<file path="src/rtl/mips_pkg.sv">
`default_nettype none
// ============================================================================
//  Module      : mips_pkg
//  Description : Shared definitions for the 5-stage MIPS pipeline: opcode
//                constants, instruction-type codes, the fetch-queue FSM state
//                encoding and a next-PC helper.
//  Revision    : 1.0 - initial release
// ============================================================================
package mips_pkg;

    // Opcodes (instruction bits [31:26])
    localparam logic [5:0] c_OP_ADD   = 6'b000000;
    localparam logic [5:0] c_OP_SUB   = 6'b000001;
    localparam logic [5:0] c_OP_AND   = 6'b000010;
    localparam logic [5:0] c_OP_OR    = 6'b000011;
    localparam logic [5:0] c_OP_SLT   = 6'b000100;
    localparam logic [5:0] c_OP_MUL   = 6'b000101;
    localparam logic [5:0] c_OP_LW    = 6'b001000;
    localparam logic [5:0] c_OP_SW    = 6'b001001;
    localparam logic [5:0] c_OP_ADDI  = 6'b001010;
    localparam logic [5:0] c_OP_SUBI  = 6'b001011;
    localparam logic [5:0] c_OP_SLTI  = 6'b001100;
    localparam logic [5:0] c_OP_BNEQZ = 6'b001101;
    localparam logic [5:0] c_OP_BEQZ  = 6'b001110;
    localparam logic [5:0] c_OP_HLT   = 6'b111111;

    // Instruction-type codes
    localparam logic [2:0] c_TYPE_RR_ALU = 3'd0;
    localparam logic [2:0] c_TYPE_RM_ALU = 3'd1;
    localparam logic [2:0] c_TYPE_LOAD   = 3'd2;
    localparam logic [2:0] c_TYPE_STORE  = 3'd3;
    localparam logic [2:0] c_TYPE_BRANCH = 3'd4;
    localparam logic [2:0] c_TYPE_HALT   = 3'd5;

    // Fetch-queue state machine encoding
    typedef enum logic [1:0] {
        FQ_IDLE   = 2'd0,
        FQ_WAIT   = 2'd1,
        FQ_DRAIN  = 2'd2,
        FQ_HALTED = 2'd3
    } fq_state_t;

    // Next-PC of a fetched word: zero-extended word address plus one, in 32 bits
    function automatic logic [31:0] fq_next_pc(input logic [31:0] addr);
        return addr + 32'd1;
    endfunction

endpackage : mips_pkg
`default_nettype wire

</file>
<file path="src/rtl/fq_fifo.sv">
`default_nettype none
// ============================================================================
//  Module      : fq_fifo
//  Description : Synchronous DEPTH x WIDTH FIFO with flush. Head is read
//                combinationally. Storage is cleared on reset so the head
//                reads zero out of reset.
//  Ports       : clk1, rst (async, active-high)
//                push/wdata   - write an entry (caller guarantees not full)
//                pop          - advance head (ignored when empty)
//                flush        - empty the FIFO, wins over push/pop
//                rdata        - head entry
//                count/full/empty - occupancy status
//  Revision    : 1.0 - initial release
// ============================================================================
module fq_fifo
    import mips_pkg::*;
#(
    parameter int DEPTH = 4,
    parameter int WIDTH = 64
) (
    input  logic                     clk1,
    input  logic                     rst,
    input  logic                     push,
    input  logic [WIDTH-1:0]         wdata,
    input  logic                     pop,
    input  logic                     flush,
    output logic [WIDTH-1:0]         rdata,
    output logic [$clog2(DEPTH):0]   count,
    output logic                     full,
    output logic                     empty
);

    localparam int c_PW = $clog2(DEPTH);
    localparam int c_CW = c_PW + 1;

    logic [WIDTH-1:0] r_mem [DEPTH];
    logic [c_PW-1:0]  r_wr_ptr;
    logic [c_PW-1:0]  r_rd_ptr;
    logic [c_CW-1:0]  r_count;
    logic             w_do_push;
    logic             w_do_pop;

    assign empty     = (r_count == '0);
    assign full      = (r_count == c_CW'(DEPTH));
    assign count     = r_count;
    assign rdata     = r_mem[r_rd_ptr];
    assign w_do_push = push;
    assign w_do_pop  = pop & ~empty;

    always_ff @(posedge clk1 or posedge rst) begin
        if (rst) begin
            for (int i = 0; i < DEPTH; i++) begin
                r_mem[i] <= '0;
            end
            r_wr_ptr <= '0;
            r_rd_ptr <= '0;
            r_count  <= '0;
        end else if (flush) begin
            r_wr_ptr <= '0;
            r_rd_ptr <= '0;
            r_count  <= '0;
        end else begin
            if (w_do_push) begin
                r_mem[r_wr_ptr] <= wdata;
                r_wr_ptr        <= r_wr_ptr + c_PW'(1);
            end
            if (w_do_pop) begin
                r_rd_ptr <= r_rd_ptr + c_PW'(1);
            end
            case ({w_do_push, w_do_pop})
                2'b10:   r_count <= r_count + c_CW'(1);
                2'b01:   r_count <= r_count - c_CW'(1);
                default: r_count <= r_count;
            endcase
        end
    end

endmodule : fq_fifo
`default_nettype wire

</file>
<file path="src/rtl/fetch_queue.sv">
`default_nettype none
// ============================================================================
//  Module      : fetch_queue
//  Description : Instruction fetch front end ahead of decode. Issues one
//                outstanding req/ack fetch at a time, buffers {IR, NPC} in a
//                small FIFO and hands the head to decode via valid/ready.
//                Taken-branch redirects flush and refetch; halt stops issue.
//  Ports       : clk1, rst (async, active-high)
//                imem_req/imem_addr/imem_ack/imem_rdata - memory handshake
//                redirect/redirect_pc - branch redirect
//                halt                 - level, suppress new requests
//                id_valid/id_ir/id_npc/id_ready - decode handshake
//                count                - FIFO occupancy
//  Revision    : 1.0 - initial release
// ============================================================================
module fetch_queue
    import mips_pkg::*;
#(
    parameter int DEPTH = 4,
    parameter int AW    = 10,
    parameter int DW    = 32
) (
    input  logic                   clk1,
    input  logic                   rst,
    output logic                   imem_req,
    output logic [AW-1:0]          imem_addr,
    input  logic                   imem_ack,
    input  logic [DW-1:0]          imem_rdata,
    input  logic                   redirect,
    input  logic [AW-1:0]          redirect_pc,
    input  logic                   halt,
    output logic                   id_valid,
    output logic [DW-1:0]          id_ir,
    output logic [31:0]            id_npc,
    input  logic                   id_ready,
    output logic [$clog2(DEPTH):0] count
);

    fq_state_t         r_state;
    fq_state_t         w_state_nxt;
    logic [AW-1:0]     r_pc;
    logic [AW-1:0]     w_pc_nxt;
    logic [AW-1:0]     r_addr;
    logic [AW-1:0]     w_addr_nxt;
    logic              w_push;
    logic              w_flush;
    logic              w_pop;
    logic              w_full;
    logic              w_empty;
    logic [DW+31:0]    w_wdata;
    logic [DW+31:0]    w_head;

    // Request is a pure function of state: it rises on the cycle after issue
    // and stays up through the ack cycle, so the address is stable throughout.
    assign imem_req  = (r_state == FQ_WAIT) || (r_state == FQ_DRAIN);
    assign imem_addr = r_addr;

    assign w_wdata  = {imem_rdata, fq_next_pc(32'(r_addr))};
    assign w_pop    = id_valid & id_ready;
    assign id_valid = ~w_empty;
    assign id_ir    = w_head[DW+31:32];
    assign id_npc   = w_head[31:0];

    always_ff @(posedge clk1 or posedge rst) begin
        if (rst) begin
            r_state <= FQ_IDLE;
            r_pc    <= '0;
            r_addr  <= '0;
        end else begin
            r_state <= w_state_nxt;
            r_pc    <= w_pc_nxt;
            r_addr  <= w_addr_nxt;
        end
    end

    always_comb begin
        w_state_nxt = r_state;
        w_pc_nxt    = r_pc;
        w_addr_nxt  = r_addr;
        w_push      = 1'b0;
        w_flush     = 1'b0;
        case (r_state)
            FQ_IDLE: begin
                if (redirect) begin
                    w_flush     = 1'b1;
                    w_pc_nxt    = redirect_pc;
                    w_state_nxt = halt ? FQ_HALTED : FQ_IDLE;
                end else if (halt) begin
                    w_state_nxt = FQ_HALTED;
                end else if (!w_full) begin
                    // Occupancy before any same-cycle pop decides issue, so a
                    // push can never find the FIFO full.
                    w_addr_nxt  = r_pc;
                    w_state_nxt = FQ_WAIT;
                end
            end
            FQ_WAIT: begin
                if (redirect) begin
                    w_flush     = 1'b1;
                    w_pc_nxt    = redirect_pc;
                    // Without an ack the request cannot be withdrawn; drain it.
                    w_state_nxt = imem_ack ? FQ_IDLE : FQ_DRAIN;
                end else if (imem_ack) begin
                    w_push      = 1'b1;
                    w_pc_nxt    = r_addr + AW'(1);
                    w_state_nxt = halt ? FQ_HALTED : FQ_IDLE;
                end
            end
            FQ_DRAIN: begin
                if (redirect) begin
                    w_flush  = 1'b1;
                    w_pc_nxt = redirect_pc;
                end
                if (imem_ack) begin
                    w_state_nxt = FQ_IDLE;
                end
            end
            FQ_HALTED: begin
                if (redirect) begin
                    w_flush  = 1'b1;
                    w_pc_nxt = redirect_pc;
                end
                w_state_nxt = halt ? FQ_HALTED : FQ_IDLE;
            end
            default: w_state_nxt = FQ_IDLE;
        endcase
    end

    fq_fifo #(
        .DEPTH (DEPTH),
        .WIDTH (DW + 32)
    ) u_fifo (
        .clk1  (clk1),
        .rst   (rst),
        .push  (w_push),
        .wdata (w_wdata),
        .pop   (w_pop),
        .flush (w_flush),
        .rdata (w_head),
        .count (count),
        .full  (w_full),
        .empty (w_empty)
    );

endmodule : fetch_queue
`default_nettype wire

</file>
<file path="config.mk">
export PLATFORM = ihp-sg13g2
export DESIGN_NAME = fetch_queue
export DESIGN_NICKNAME = d
export VERILOG_FILES = /design/src/rtl/mips_pkg.sv /design/src/rtl/fq_fifo.sv /design/src/rtl/fetch_queue.sv
export SDC_FILE = /design/constraint.sdc
export NUM_CORES = 1
export LEC_CHECK = 0
export ABC_CLOCK_PERIOD_IN_PS = 4670
export BUFFER_PORTS_ARGS = -buffer_cell sg13g2_buf_4
export CAP_MARGIN = 20
export CORE_ASPECT_RATIO = 1.2
export CORE_MARGIN = 25
export CORE_UTILIZATION = 57
export DETAILED_ROUTE_END_ITERATION = 8
export GPL_ROUTABILITY_DRIVEN = 1
export MAX_ROUTING_LAYER = Metal4
export PLACE_DENSITY_LB_ADDON = 0.3
export RECOVER_POWER = 100
export SKIP_LAST_GASP = 1
export SLEW_MARGIN = 20
export SYNTH_ARGS = -nofsm -noshare
export SYNTH_HDL_FRONTEND = slang
export SYNTH_SLANG_ARGS = --single-unit
</file>
<file path="constraint.sdc">
create_clock -name clk1 -period 4.67 [get_ports clk1]
set_clock_uncertainty 0.15 [all_clocks]
set_input_delay 0.2335 -clock clk1 [delete_from_list [all_inputs] [get_ports clk1]]
set_output_delay 0.2335 -clock clk1 [all_outputs]
set_load 0.02 [all_outputs]
</file>
==> impl_table.tex, run 1 <==
\begin{tabular}{lr}
\hline
Metric & Value \\
\hline
\multicolumn{2}{l}{\textbf{STA}} \\
\quad Timing-limited maximum frequency & 430.4 MHz \\
\quad Tightest slew margin relative to the limit & 82.60\% \\
\quad RSZ-0062 raised after global routing & no \\
\quad Final Hold Fails & 0 \\
\quad Final Setup Violations & 0 \\
\quad Final TNS setup & 0 ns \\
\quad Post-route minimum period & 2.324 ns \\
\quad Worst-margin pin slew & 0.4364 ns \\
\quad Pins over their fanout limit & 0 \\
\quad Smallest hold slack & 0.02801 ns \\
\quad Share of the clock period used by the worst path after layout & 49.76\% \\
\quad Final Max Tran Viols & 0 \\
\multicolumn{2}{l}{\textbf{Floorplan}} \\
\quad Die boundary width & 206.0 um \\
\quad Core outline area & 0.02881 mm\^{}2 \\
\quad Initial core utilization & 57.76\% \\
\quad IO Pins & 127 \\
\quad Rows & 49 \\
\quad Die span in y & 237.2 um \\
\quad Die outline area & 0.04885 mm\^{}2 \\
\quad Number of tap instances & 0 \\
\multicolumn{2}{l}{\textbf{Yosys}} \\
\quad Part of the Yosys area used for sequential elements & 59.18\% \\
\quad Unique cell type count in the Yosys netlist & 31 \\
\quad Instance count of the mapped netlist & 656 \\
\quad YS warnings & 1 \\
\quad Mean Syn Cell Area & 25.36 um\^{}2 \\
\quad Synthesized cell area & 0.01664 mm\^{}2 \\
\quad Number of register bits inferred by synthesis & 201 \\
\multicolumn{2}{l}{\textbf{Power and ir drop}} \\
\quad VDD IR max & 0.005620 V \\
\quad Pwr dens & 283.6 mW/mm\^{}2 \\
\quad Standby leakage power & 731.8 nW \\
\multicolumn{2}{l}{\textbf{Global routing}} \\
\quad Via count of the first global-routing pass & 6418 \\
\quad Global-route wire length before repair & 47.22 mm \\
\quad Global-route total usage across every layer & 11.45\% \\
\quad Number of antenna violations at the first check in global routing & 0 \\
\quad Pin count of the biggest net entering global routing & 9 \\
\quad Global-route congestion overflow total & 0 \\
\multicolumn{2}{l}{\textbf{Placement}} \\
\quad \# port buffers & 105 \\
\quad Placed cell areas & 0.01816 mm\^{}2 \\
\quad Sum of net half-perimeters after detailed placement & 22.90 mm \\
\quad Final weighted congestion in routability-driven placement & 0.6829 \\
\quad Placed Instances & 795 \\
\multicolumn{2}{l}{\textbf{Clock tree}} \\
\quad Longest Clk Path Bufs & 3 \\
\quad Cell chosen for the clock root & buf\_8 \\
\quad CTS tree & built \\
\quad Clk pin slew, worst setup/hold paths & 0.03 ns \\
\quad Setup bufs post-CTS & 0 \\
\quad Number of H-tree levels & 2 \\
\quad \# clock sinks & 201 \\
\quad Clk Latency, worst-skew pair & 0.29 ns \\
\quad Number of buffers created by CTS & 31 \\
\multicolumn{2}{l}{\textbf{Routing}} \\
\quad Drt initial violations & 312 \\
\quad Total number of vias & 5859 \\
\quad Residual antenna-violating net count after detailed routing & 0 \\
\quad Routed len/inst & 34.93 um \\
\quad Total Wirelength & 30.32 mm \\
\quad Number of remaining DRC errors & 0 \\
\quad Vias per Instance & 6.750 \\
\quad Total iterations of the first detailed-routing run & 4 \\
\multicolumn{2}{l}{\textbf{Finish}} \\
\quad Antenna diode count & 0 \\
\quad Share of cells above drive strength 1 & 9.217\% \\
\quad Fill cell total of the finished layout & 1179 \\
\quad Core utilization of the finished layout & 68.70\% \\
\quad Growth of design area from synthesis to finish & 18.94\% \\
\quad Nets & 914 \\
\quad Final instance count without filler cells & 868 \\
\quad Finished layout cell area & 0.01979 mm\^{}2 \\
\multicolumn{2}{l}{\textbf{Worst setup path}} \\
\quad WP data required & 4.29 ns \\
\quad Data arrival time of the critical path & 1.94 ns \\
\quad Category of the most critical setup path & flop to output port \\
\quad Kind of capture point of the worst setup path & output port \\
\quad Largest fanout on the critical path & 8 \\
\quad Crit start category & flop \\
\multicolumn{2}{l}{\textbf{Flow run}} \\
\quad Max-capacitance violation count & 0 \\
\multicolumn{2}{l}{\textbf{Outcome}} \\
\quad Outcome & finished, final reports clean \\
\multicolumn{2}{l}{\textbf{Worst hold path}} \\
\quad Hold crit path type & input port to flop \\
\hline
\end{tabular}
==> flip-flops by register name, indices dropped and copies added, names as in the netlist <==
| name | count |
|---|---|
| u_fifo.r_wr_ptr | 2 |
| imem_addr | 10 |
| u_fifo.r_rd_ptr | 2 |
| u_fifo.count | 3 |
| r_pc | 10 |
| u_fifo.r_mem | 172 |
| r_state | 2 |
==> cells in the final DEF (no fill, tap or decap), types with 3 or more instances in the layout <==
master	count
xnor2_1	4
mux4_1	43
nand2b_1	5
mux2_1	142
nand3_1	6
dfrbpq_1	201
dlygate4sd3_1	38
nor2b_1	10
inv_1	7
o21ai_1	66
a21oi_1	7
a22oi_1	5
tielo	21
xor2_1	9
and2_1	3
buf_8	5
nand2_1	57
buf_4	45
buf_1	142
nor3_1	3
buf_16	29
nor2_1	6
==> power by group <==
group	switching (mW)	total, mW	internal [mW]
Clock	0.493	1.47	0.975
Sequential	0.172	3.06	2.89
Combinational	0.542	1.08	0.538
Total	1.21	5.61	4.40
==> area by class of cell <==
class / instances / area, um^2 / share of cell area [%]
clock buffer: 34 / 1433 / 7.243
tie: 21 / 152.4 / 0.7701
timing repair buffer: 226 / 2319 / 11.72
inverter: 6 / 32.66 / 0.1650
clock inverter: 1 / 5.443 / 0.02751
sequential: 201 / 9847 / 49.76
multi-input combinational: 379 / 6000 / 30.32
==> path summary, 6_finish.rpt <==
path | depth (start not counted) | end | slack (ns) | start
worst max-delay path | 6 | id_ir[15] | 2.35 | u_fifo.r_rd_ptr[1]
worst min-delay path | 3 | r_pc[7] | 0.03 | redirect_pc[7]
worst max register to register | 6 | u_fifo.r_mem[114] | 2.76 | r_state[0]
worst min register to register | 2 | u_fifo.r_mem[10] | 0.13 | u_fifo.r_mem[10]
max in group asynchronous | 7 | u_fifo.count[1] | 2.87 | rst
min in group asynchronous | 2 | u_fifo.r_mem[233] | 0.23 | rst
==> cell usage after synthesis, drive strengths merged <==
| master | number | share of area [%] |
|---|---|---|
| a221oi | 2 | 0.17 |
| nor3 | 3 | 0.16 |
| nor2b | 10 | 0.57 |
| a21oi | 7 | 0.38 |
| a22oi | 5 | 0.33 |
| or3 | 1 | 0.076 |
| nand2 | 57 | 2.5 |
| buf | 69 | 4.5 |
| and4 | 2 | 0.17 |
| dfrbpq | 201 | 59 |
| xor2 | 9 | 0.79 |
| o21ai | 66 | 3.6 |
| tielo | 1 | 0.044 |
| xnor2 | 4 | 0.35 |
| a21o | 2 | 0.15 |
| inv | 6 | 0.20 |
| mux4 | 43 | 9.8 |
| mux2 | 143 | 16 |
| nand4 | 2 | 0.13 |
| nand2b | 5 | 0.27 |
| nor2 | 6 | 0.26 |
| nor4 | 1 | 0.065 |
| or4 | 2 | 0.17 |
| and2 | 3 | 0.16 |
| nand3 | 6 | 0.33 |
==> routing by layer <==
metal	global-route usage, %	up-vias	wire length, um
Metal5	-	-	0
Metal4	0	0	279
Metal3	12.74	63	13350
Metal2	21.22	2838	16690
Metal1	-	2958	-
==> per-stage QoR <==
step	setup slack, ns	power (mW)
final	2.346	5.611
after global routing	2.219	5.801
after CTS	2.377	5.801
after detailed placement	2.697	4.315
after global placement	2.728	4.272
after floorplan	0.6714	3.843
==> critical path, cell delays in order, from the launching register on <==
cell,delay [ns]
dfrbpq_1,0.24
buf_1,0.23
buf_1,0.30
buf_1,0.26
buf_1,0.28
mux4_1,0.19
buf_1,0.13
==> what timing repair did <==
item | in CTS | in global routing
resized for setup | 0 | 0
hold buffers | 37 | 1
hold endpoints to repair | 120 | 1
==> kinds of logic after synthesis <==
group,after synthesis,synth area share (%)
AO/OA/AOI/OAI,82,4.634
other,1,0.04362
AND/OR/NAND/NOR,98,4.864
flip-flops,201,59.18
XOR/XNOR,13,1.134
buffers and inverters,75,4.689
multiplexers,186,25.45
No activity file was read; power rests on OpenSTA's default activity.
==> run 2, diff against run 1 <==
--- a/config.mk
+++ b/config.mk
@@ -5,12 +5,12 @@
 export SDC_FILE = /design/constraint.sdc
 export NUM_CORES = 1
 export LEC_CHECK = 0
-export ABC_CLOCK_PERIOD_IN_PS = 4670
+export ABC_CLOCK_PERIOD_IN_PS = 2000
 export BUFFER_PORTS_ARGS = -buffer_cell sg13g2_buf_4
 export CAP_MARGIN = 20
 export CORE_ASPECT_RATIO = 1.2
 export CORE_MARGIN = 25
-export CORE_UTILIZATION = 57
+export CORE_UTILIZATION = 52
 export DETAILED_ROUTE_END_ITERATION = 8
 export GPL_ROUTABILITY_DRIVEN = 1
 export MAX_ROUTING_LAYER = Metal4
==> constraint.sdc (replaced) <==
create_clock -name clk1 -period 2 [get_ports clk1]
set_clock_uncertainty 0.15 [all_clocks]
set_input_delay 0.1 -clock clk1 [delete_from_list [all_inputs] [get_ports clk1]]
set_output_delay 0.1 -clock clk1 [all_outputs]
set_load 0.02 [all_outputs]
==> run 2 against run 1 <==
  * Utilization decreased by 4.6 points
  * Highest routed layer unchanged
  * Register-to-register slack got worse by 2.6 ns
  * Routed wire length increased by 2.1%
==> impl_table.tex, run 2 (synthesis results as in run 1) <==
\begin{tabular}{lr}
\hline
Metric & Value \\
\hline
\multicolumn{2}{l}{\textbf{Routing}} \\
\quad Number of remaining DRC errors & 0 (unchanged) \\
\quad Total iterations of the first detailed-routing run & 4 (unchanged) \\
\quad Vias per Instance & 6.592 (-2.3\%) \\
\quad Total Wirelength & 30.95 mm (+2.1\%) \\
\quad Drt initial violations & 280 (-10\%) \\
\quad Total number of vias & 5880 (+0.36\%) \\
\quad Residual antenna-violating net count after detailed routing & 0 (unchanged) \\
\quad Routed len/inst & 34.69 um (-0.68\%) \\
\multicolumn{2}{l}{\textbf{Placement}} \\
\quad Final weighted congestion in routability-driven placement & 0.6567 (-3.8\%) \\
\quad Sum of net half-perimeters after detailed placement & 23.34 mm (+1.9\%) \\
\quad \# port buffers & 105 (unchanged) \\
\multicolumn{2}{l}{\textbf{Worst setup path}} \\
\quad Critical Path, Cell by Cell & nand2b\_1, buf\_1, nor2\_1, nand3\_1, dlygate4sd3\_1, o21ai\_1, dlygate4sd3\_1 \\
\quad WP data required & 2.03 ns (-2.26 ns) \\
\quad Master of the slowest instance on the critical path & dlygate4sd3\_1 \\
\quad Critical R2R Capture & u\_fifo.count[1] \\
\quad Category of the most critical setup path & flop to flop \\
\quad Largest fanout on the critical path & 8 (unchanged) \\
\quad Source of the worst register-to-register timing path & r\_state[0] \\
\quad Crit start category & flop \\
\quad Data arrival time of the critical path & 1.87 ns (-0.07 ns) \\
\quad Dominant cell type by count on the critical path & dlygate4sd3\_1 \\
\quad Path depth of the worst reg2reg path & 7 (+1) \\
\quad Kind of capture point of the worst setup path & flop \\
\quad Count of buffer and inverter cells on the critical path & 3 (-2) \\
\quad Reg2Reg Setup Slack & 0.16 ns (-2.60 ns) \\
\quad Peak per-stage delay on the critical path & 0.40 ns (+0.10 ns) \\
\quad Critical path's top delay family & buffers and inverters \\
\multicolumn{2}{l}{\textbf{Finish}} \\
\quad Largest register FFs & 172 (unchanged) \\
\quad Share of cells above drive strength 1 & 9.865\% (+0.65 points) \\
\quad Nets & 938 (+2.6\%) \\
\quad Fill cell total of the finished layout & 1383 (+17\%) \\
\quad Antenna diode count & 0 (unchanged) \\
\quad Most used cells in the layout excluding fill and tap cells & 201 x dfrbpq\_1, 147 x buf\_1, 142 x mux2\_1 \\
\quad Register containing the most flip-flops in the final layout & u\_fifo.r\_mem \\
\quad Most common cell after layout, fill and taps aside & dfrbpq\_1 \\
\quad Growth of design area from synthesis to finish & 20.87\% \\
\multicolumn{2}{l}{\textbf{STA}} \\
\quad Share of the clock period used by the worst path after layout & 92.00\% \\
\quad Final Hold Fails & 0 (unchanged) \\
\quad Worst-margin pin slew & 0.3946 ns (-0.04179 ns) \\
\quad Smallest hold slack & 0.1316 ns (+0.1036 ns) \\
\quad Final Setup Violations & 0 (unchanged) \\
\quad Final TNS setup & 0 ns (unchanged) \\
\quad Post-route minimum period & 1.840 ns \\
\quad Tightest slew margin relative to the limit & 84.26\% (+1.7 points) \\
\quad Final Max Tran Viols & 0 (unchanged) \\
\quad Pins over their fanout limit & 0 (unchanged) \\
\quad RSZ-0062 raised after global routing & no \\
\quad Timing-limited maximum frequency & 543.5 MHz \\
\multicolumn{2}{l}{\textbf{Global routing}} \\
\quad Pin count of the biggest net entering global routing & 9 (unchanged) \\
\quad Via count of the first global-routing pass & 6607 (+2.9\%) \\
\quad Number of antenna violations at the first check in global routing & 0 (unchanged) \\
\quad Global-route congestion overflow total & 0 (unchanged) \\
\quad Global-route wire length before repair & 48.18 mm (+2.0\%) \\
\quad Global-route total usage across every layer & 10.76\% (-0.68 points) \\
\multicolumn{2}{l}{\textbf{Clock tree}} \\
\quad Hold-fix buffers at CTS & 50 (+35\%) \\
\quad \# clock sinks & 201 (unchanged) \\
\quad Clk pin slew, worst setup/hold paths & 0.03 ns (about the same) \\
\quad Count of instances resized after the clock tree is built & 0 (unchanged) \\
\quad Number of buffers created by CTS & 31 (unchanged) \\
\quad Cell chosen for the clock root & buf\_8 \\
\quad Setup bufs post-CTS & 0 (unchanged) \\
\quad Longest Clk Path Bufs & 3 (unchanged) \\
\quad Clk Latency, worst-skew pair & 0.30 ns (about the same) \\
\quad CTS tree & built \\
\quad Number of H-tree levels & 2 (unchanged) \\
\multicolumn{2}{l}{\textbf{Worst hold path}} \\
\quad Hold crit path type & flop to flop \\
\quad Min-Delay Path Depth & 2 (-1) \\
\quad Source of the worst hold timing path & u\_fifo.r\_mem[65] \\
\quad Sink of the worst hold path & u\_fifo.r\_mem[65] \\
\multicolumn{2}{l}{\textbf{Floorplan}} \\
\quad Rows & 51 (+4.1\%) \\
\quad Initial core utilization & 53.04\% (-4.7 points) \\
\quad IO Pins & 127 (unchanged) \\
\quad Die boundary width & 213.3 um (+3.6\%) \\
\quad Number of tap instances & 0 (unchanged) \\
\quad Core outline area & 0.03137 mm\^{}2 (+8.9\%) \\
\quad Die outline area & 0.05246 mm\^{}2 (+7.4\%) \\
\quad Die span in y & 245.9 um (+3.7\%) \\
\multicolumn{2}{l}{\textbf{Flow run}} \\
\quad Max-capacitance violation count & 0 (unchanged) \\
\multicolumn{2}{l}{\textbf{Outcome}} \\
\quad Outcome & finished, final reports clean \\
\multicolumn{2}{l}{\textbf{Power and ir drop}} \\
\quad VDD IR max & 0.01156 V (+110\%) \\
\quad Standby leakage power & 874.0 nW (+19\%) \\
\quad Pwr dens & 653.8 mW/mm\^{}2 (+130\%) \\
\hline
\end{tabular}
-- run 2: changes by cell type in the layout (fill, tap and decap cells not counted), sizes merged --
cell,before,now
dlygate4sd3,38,50
buf,221,233
-- run 2: metal layers --
metal | GRT usage (%) | up-vias | wire, um
Metal5 | - | - | 0
Metal4 | 0.04114 | 0 | 281
Metal3 | 12.11 | 56 | 13450
Metal2 | 19.80 | 2820 | 17220
Metal1 | - | 3004 | -
-- run 2: metrics by stage --
step / setup WS, ns / util (%) / cell area [um^2] / total power, mW / instances
detailed placement: 0.4471 / 58.30 / 18290 / 10.08 / 807
floorplan: 0.6602 / - / 16790 / 8.921 / 676
finish: 0.1600 / 64.11 / 20110 / 13.15 / 892
CTS: 0.2106 / 65.49 / 20540 / 13.60 / 892
global route: 0.07198 / 64.11 / 20110 / 13.63 / 892
global placement: 0.5285 / 58.30 / 18290 / 9.978 / 807
-- run 2: power by group --
group	internal, mW	switching (mW)	total (mW)
sequential	6.75	0.388	7.14
combinational	1.30	1.28	2.58
clock	2.28	1.15	3.43
total	10.3	2.82	13.1
-- run 2: worst max-delay path by stage --
stage                  startpoint           endpoint  slack (ns)  cells after the start
6_report               r_state[0]    u_fifo.count[1]        0.16                      7
5_1_grt        u_fifo.r_rd_ptr[0]          id_npc[7]        0.07                      4
4_1_cts                r_state[0]    u_fifo.count[1]        0.21                      7
3_5_place_dp           r_state[1]    u_fifo.r_mem[3]        0.45                      6
3_3_place_gp           r_state[1]  u_fifo.r_mem[105]        0.53                      5
2_1_floorplan                 rst       imem_addr[0]        0.66                      1
-- run 2: cell type report --
cell class	count	area [um^2]	share of cell area (%)
repair buffers	250	2636	13.11
multi-input cells	379	6004	29.85
tie cells	21	152.4	0.7578
flip-flops and latches	201	9847	48.96
clock inverters	1	5.443	0.02707
inverters	6	32.66	0.1624
clock buffers	34	1433	7.127
-- run 2: tightest hold or removal path: cells and delay by family (launching register included) --
| family | cells | cell delay (ns) |
|---|---|---|
| DFF | 1 | 0.17 |
| AOI/OAI and AO/OA | 1 | 0.04 |
| and+or+nand+nor | 1 | 0.03 |
==> run 3, diff against run 2 <==
--- a/config.mk
+++ b/config.mk
@@ -7,9 +7,8 @@
 export LEC_CHECK = 0
 export ABC_CLOCK_PERIOD_IN_PS = 2000
 export BUFFER_PORTS_ARGS = -buffer_cell sg13g2_buf_4
-export CAP_MARGIN = 20
 export CORE_ASPECT_RATIO = 1.2
-export CORE_MARGIN = 25
+export CORE_MARGIN = 30
 export CORE_UTILIZATION = 52
 export DETAILED_ROUTE_END_ITERATION = 8
 export GPL_ROUTABILITY_DRIVEN = 1
==> run 3 against run 2 <==
  * Combinational power hardly changed
  * Utilization is 0.052 points higher
  * Via count is 1.2% lower
  * Critical path type is now flop to output port
  * Highest routed layer unchanged
  * Sequential power hardly changed
==> impl_table.tex, run 3 (synthesis results as in run 1) <==
\begin{tabular}{lr}
\hline
Metric & Value \\
\hline
\multicolumn{2}{l}{\textbf{Clock tree}} \\
\quad Hold-fix buffers at CTS & 49 (-2.0\%) \\
\quad Count of instances resized after the clock tree is built & 0 (unchanged) \\
\quad Number of H-tree levels & 2 (unchanged) \\
\quad Longest Clk Path Bufs & 3 (unchanged) \\
\quad Cell chosen for the clock root & buf\_8 \\
\quad Setup bufs post-CTS & 0 (unchanged) \\
\quad CTS tree & built \\
\quad Number of buffers created by CTS & 31 (unchanged) \\
\quad \# clock sinks & 201 (unchanged) \\
\quad Clk pin slew, worst setup/hold paths & 0.03 ns (about the same) \\
\quad Clk Latency, worst-skew pair & 0.29 ns (about the same) \\
\multicolumn{2}{l}{\textbf{Worst setup path}} \\
\quad Data arrival time of the critical path & 1.53 ns (-0.34 ns) \\
\quad Dominant cell type by count on the critical path & buf\_1 \\
\quad WP data required & 1.75 ns (-0.28 ns) \\
\quad Critical path's top delay family & buffers and inverters \\
\quad Critical Path, Cell by Cell & buf\_1, buf\_2, mux4\_1, buf\_1 \\
\quad Master of the slowest instance on the critical path & buf\_1 \\
\quad Category of the most critical setup path & flop to output port \\
\quad Count of buffer and inverter cells on the critical path & 3 (unchanged) \\
\quad Crit start category & flop \\
\quad Kind of capture point of the worst setup path & output port \\
\quad Largest fanout on the critical path & 8 (unchanged) \\
\quad Peak per-stage delay on the critical path & 0.34 ns (-0.06 ns) \\
\multicolumn{2}{l}{\textbf{Placement}} \\
\quad Placed cell areas & 0.01829 mm\^{}2 (about the same) \\
\quad Sum of net half-perimeters after detailed placement & 24.07 mm (+3.1\%) \\
\quad \# port buffers & 105 (unchanged) \\
\quad Final weighted congestion in routability-driven placement & 0.6700 (+2.0\%) \\
\multicolumn{2}{l}{\textbf{STA}} \\
\quad Pins over their fanout limit & 0 (unchanged) \\
\quad Tightest slew margin relative to the limit & 86.80\% (+2.5 points) \\
\quad Share of the clock period used by the worst path after layout & 89.05\% (-3.0 points) \\
\quad Final Max Tran Viols & 0 (unchanged) \\
\quad Smallest hold slack & 0.1317 ns (+0.00009800 ns) \\
\quad Final Hold Fails & 0 (unchanged) \\
\quad Final TNS setup & 0 ns (unchanged) \\
\quad Post-route minimum period & 1.781 ns (-0.05906 ns) \\
\quad Worst-margin pin slew & 0.3311 ns (-0.06352 ns) \\
\quad Final Setup Violations & 0 (unchanged) \\
\quad RSZ-0062 raised after global routing & no \\
\quad Timing-limited maximum frequency & 561.5 MHz (+3.3\%) \\
\multicolumn{2}{l}{\textbf{Global routing}} \\
\quad Pin count of the biggest net entering global routing & 9 (unchanged) \\
\quad Number of antenna violations at the first check in global routing & 0 (unchanged) \\
\quad Global-route wire length before repair & 48.18 mm (unchanged) \\
\quad Via count of the first global-routing pass & 6502 (-1.6\%) \\
\quad Global-route congestion overflow total & 0 (unchanged) \\
\quad Global-route total usage across every layer & 9.847\% (-0.92 points) \\
\multicolumn{2}{l}{\textbf{Power and ir drop}} \\
\quad Switching Share & 21.38\% (-0.058 points) \\
\quad Cell Int Power & 10.35 mW (+0.24\%) \\
\quad Standby leakage power & 879.0 nW (+0.57\%) \\
\quad Sequential share of power & 54.2\% (about the same) \\
\quad Pwr dens & 654.4 mW/mm\^{}2 (about the same) \\
\quad Portion of total power attributed to the clock network & 26.0\% (about the same) \\
\quad VDD IR max & 0.004892 V (-58\%) \\
\quad NetSw & 2.816 mW (-0.10\%) \\
\quad Power share of the combinational group & 19.8\% (+0.2 points) \\
\multicolumn{2}{l}{\textbf{Finish}} \\
\quad Share of cells above drive strength 1 & 10.43\% (+0.56 points) \\
\quad Most common cell after layout, fill and taps aside & dfrbpq\_1 \\
\quad Finished layout cell area & 0.02013 mm\^{}2 (about the same) \\
\quad Growth of design area from synthesis to finish & 20.97\% (about the same) \\
\quad Nets & 938 (unchanged) \\
\quad Register containing the most flip-flops in the final layout & u\_fifo.r\_mem \\
\quad Core utilization of the finished layout & 64.16\% (about the same) \\
\quad Most used cells in the layout excluding fill and tap cells & 201 x dfrbpq\_1, 143 x buf\_1, 142 x mux2\_1 \\
\quad Largest register FFs & 172 (unchanged) \\
\quad Antenna diode count & 0 (unchanged) \\
\multicolumn{2}{l}{\textbf{Routing}} \\
\quad Vias per Instance & 6.511 (-1.2\%) \\
\quad Routed len/inst & 35.04 um (+1.0\%) \\
\quad Routed length on Metal3 & 13.41 mm (-0.31\%) \\
\quad Highest routed metal layer & Metal4 \\
\quad Detail Route Metal4 WL & 225 um (-20\%) \\
\quad Drt initial violations & 249 (-11\%) \\
\quad Total number of vias & 5808 (-1.2\%) \\
\quad Residual antenna-violating net count after detailed routing & 0 (unchanged) \\
\quad Total iterations of the first detailed-routing run & 4 (unchanged) \\
\quad Number of remaining DRC errors & 0 (unchanged) \\
\quad Total Wirelength & 31.26 mm (+1.0\%) \\
\quad Metal2 layer wirelength in the final routing & 17.62 mm (+2.4\%) \\
\multicolumn{2}{l}{\textbf{Floorplan}} \\
\quad Die outline area & 0.05715 mm\^{}2 (+8.9\%) \\
\quad IO Pins & 127 (unchanged) \\
\quad Rows & 51 (unchanged) \\
\quad Initial core utilization & 53.04\% (unchanged) \\
\quad Die span in y & 255.9 um (+4.1\%) \\
\quad Die boundary width & 223.3 um (+4.7\%) \\
\quad Core outline area & 0.03137 mm\^{}2 (unchanged) \\
\quad Number of tap instances & 0 (unchanged) \\
\multicolumn{2}{l}{\textbf{Worst hold path}} \\
\quad Hold crit path type & flop to flop \\
\multicolumn{2}{l}{\textbf{Flow run}} \\
\quad Max-capacitance violation count & 0 (unchanged) \\
\multicolumn{2}{l}{\textbf{Outcome}} \\
\quad Outcome & finished, final reports clean \\
\hline
\end{tabular}
## run 3: cell count changes in the layout (fill, tap and decap cells not counted), sizes merged
cell	delta
dlygate4sd3	-1
buf	+1
## run 3: cell type report
| type | instances | area, um^2 |
|---|---|---|
| Clock buffer | 34 | 1433 |
| Clock inverter | 1 | 5.443 |
| Fill cell | 1371 | 11240 |
| Inverter | 6 | 32.66 |
| Multi-Input combinational cell | 379 | 6004 |
| Sequential cell | 201 | 9847 |
| Tie cell | 21 | 152.4 |
| Timing Repair Buffer | 250 | 2653 |
## run 3: worst paths after layout
| path | start | endpoint | slack [ns] | depth (start not counted) |
|---|---|---|---|---|
| setup reg to reg | r_state[1] | u_fifo.r_mem[167] | 0.38 | 5 |
| hold reg to reg | u_fifo.r_mem[0] | u_fifo.r_mem[0] | 0.13 | 2 |
| max in group asynchronous | rst | u_fifo.r_mem[233] | 0.40 | 6 |
| hold / removal | u_fifo.r_mem[0] | u_fifo.r_mem[0] | 0.13 | 2 |
| setup / recovery | u_fifo.r_rd_ptr[1] | id_ir[15] | 0.22 | 4 |
| min in group asynchronous | rst | r_pc[1] | 0.68 | 4 |
## run 3: tightest hold or removal path, cell delays in order (launching register included)
cell	delay, ns
dfrbpq_1	0.18
nand2_1	0.04
o21ai_1	0.04
## run 3: stage by stage
stage	instances	setup WS, ns	total power, mW
2_1_floorplan	676	0.6602	8.921
3_3_place_gp	808	0.4671	10.00
3_5_place_dp	808	0.4452	10.10
4_1_cts	892	0.2196	13.59
5_1_grt	892	0.09146	13.65
6_report	892	0.2190	13.17
## run 3: power by group through the flow
stage	Combinational, mW	Clock (mW)	Sequential, mW
final	2.61	3.43	7.14
after global routing	2.84	3.59	7.22
after CTS	2.99	3.45	7.15
after detailed placement	2.91	0	7.20
after global placement	2.85	0	7.15
after floorplan	1.83	0	7.09
## run 3: per-layer routing
metal,track usage (%),vias to the layer above
Metal5,-,-
Metal4,0.03045,0
Metal3,10.88,49
Metal2,18.32,2756
Metal1,-,3003
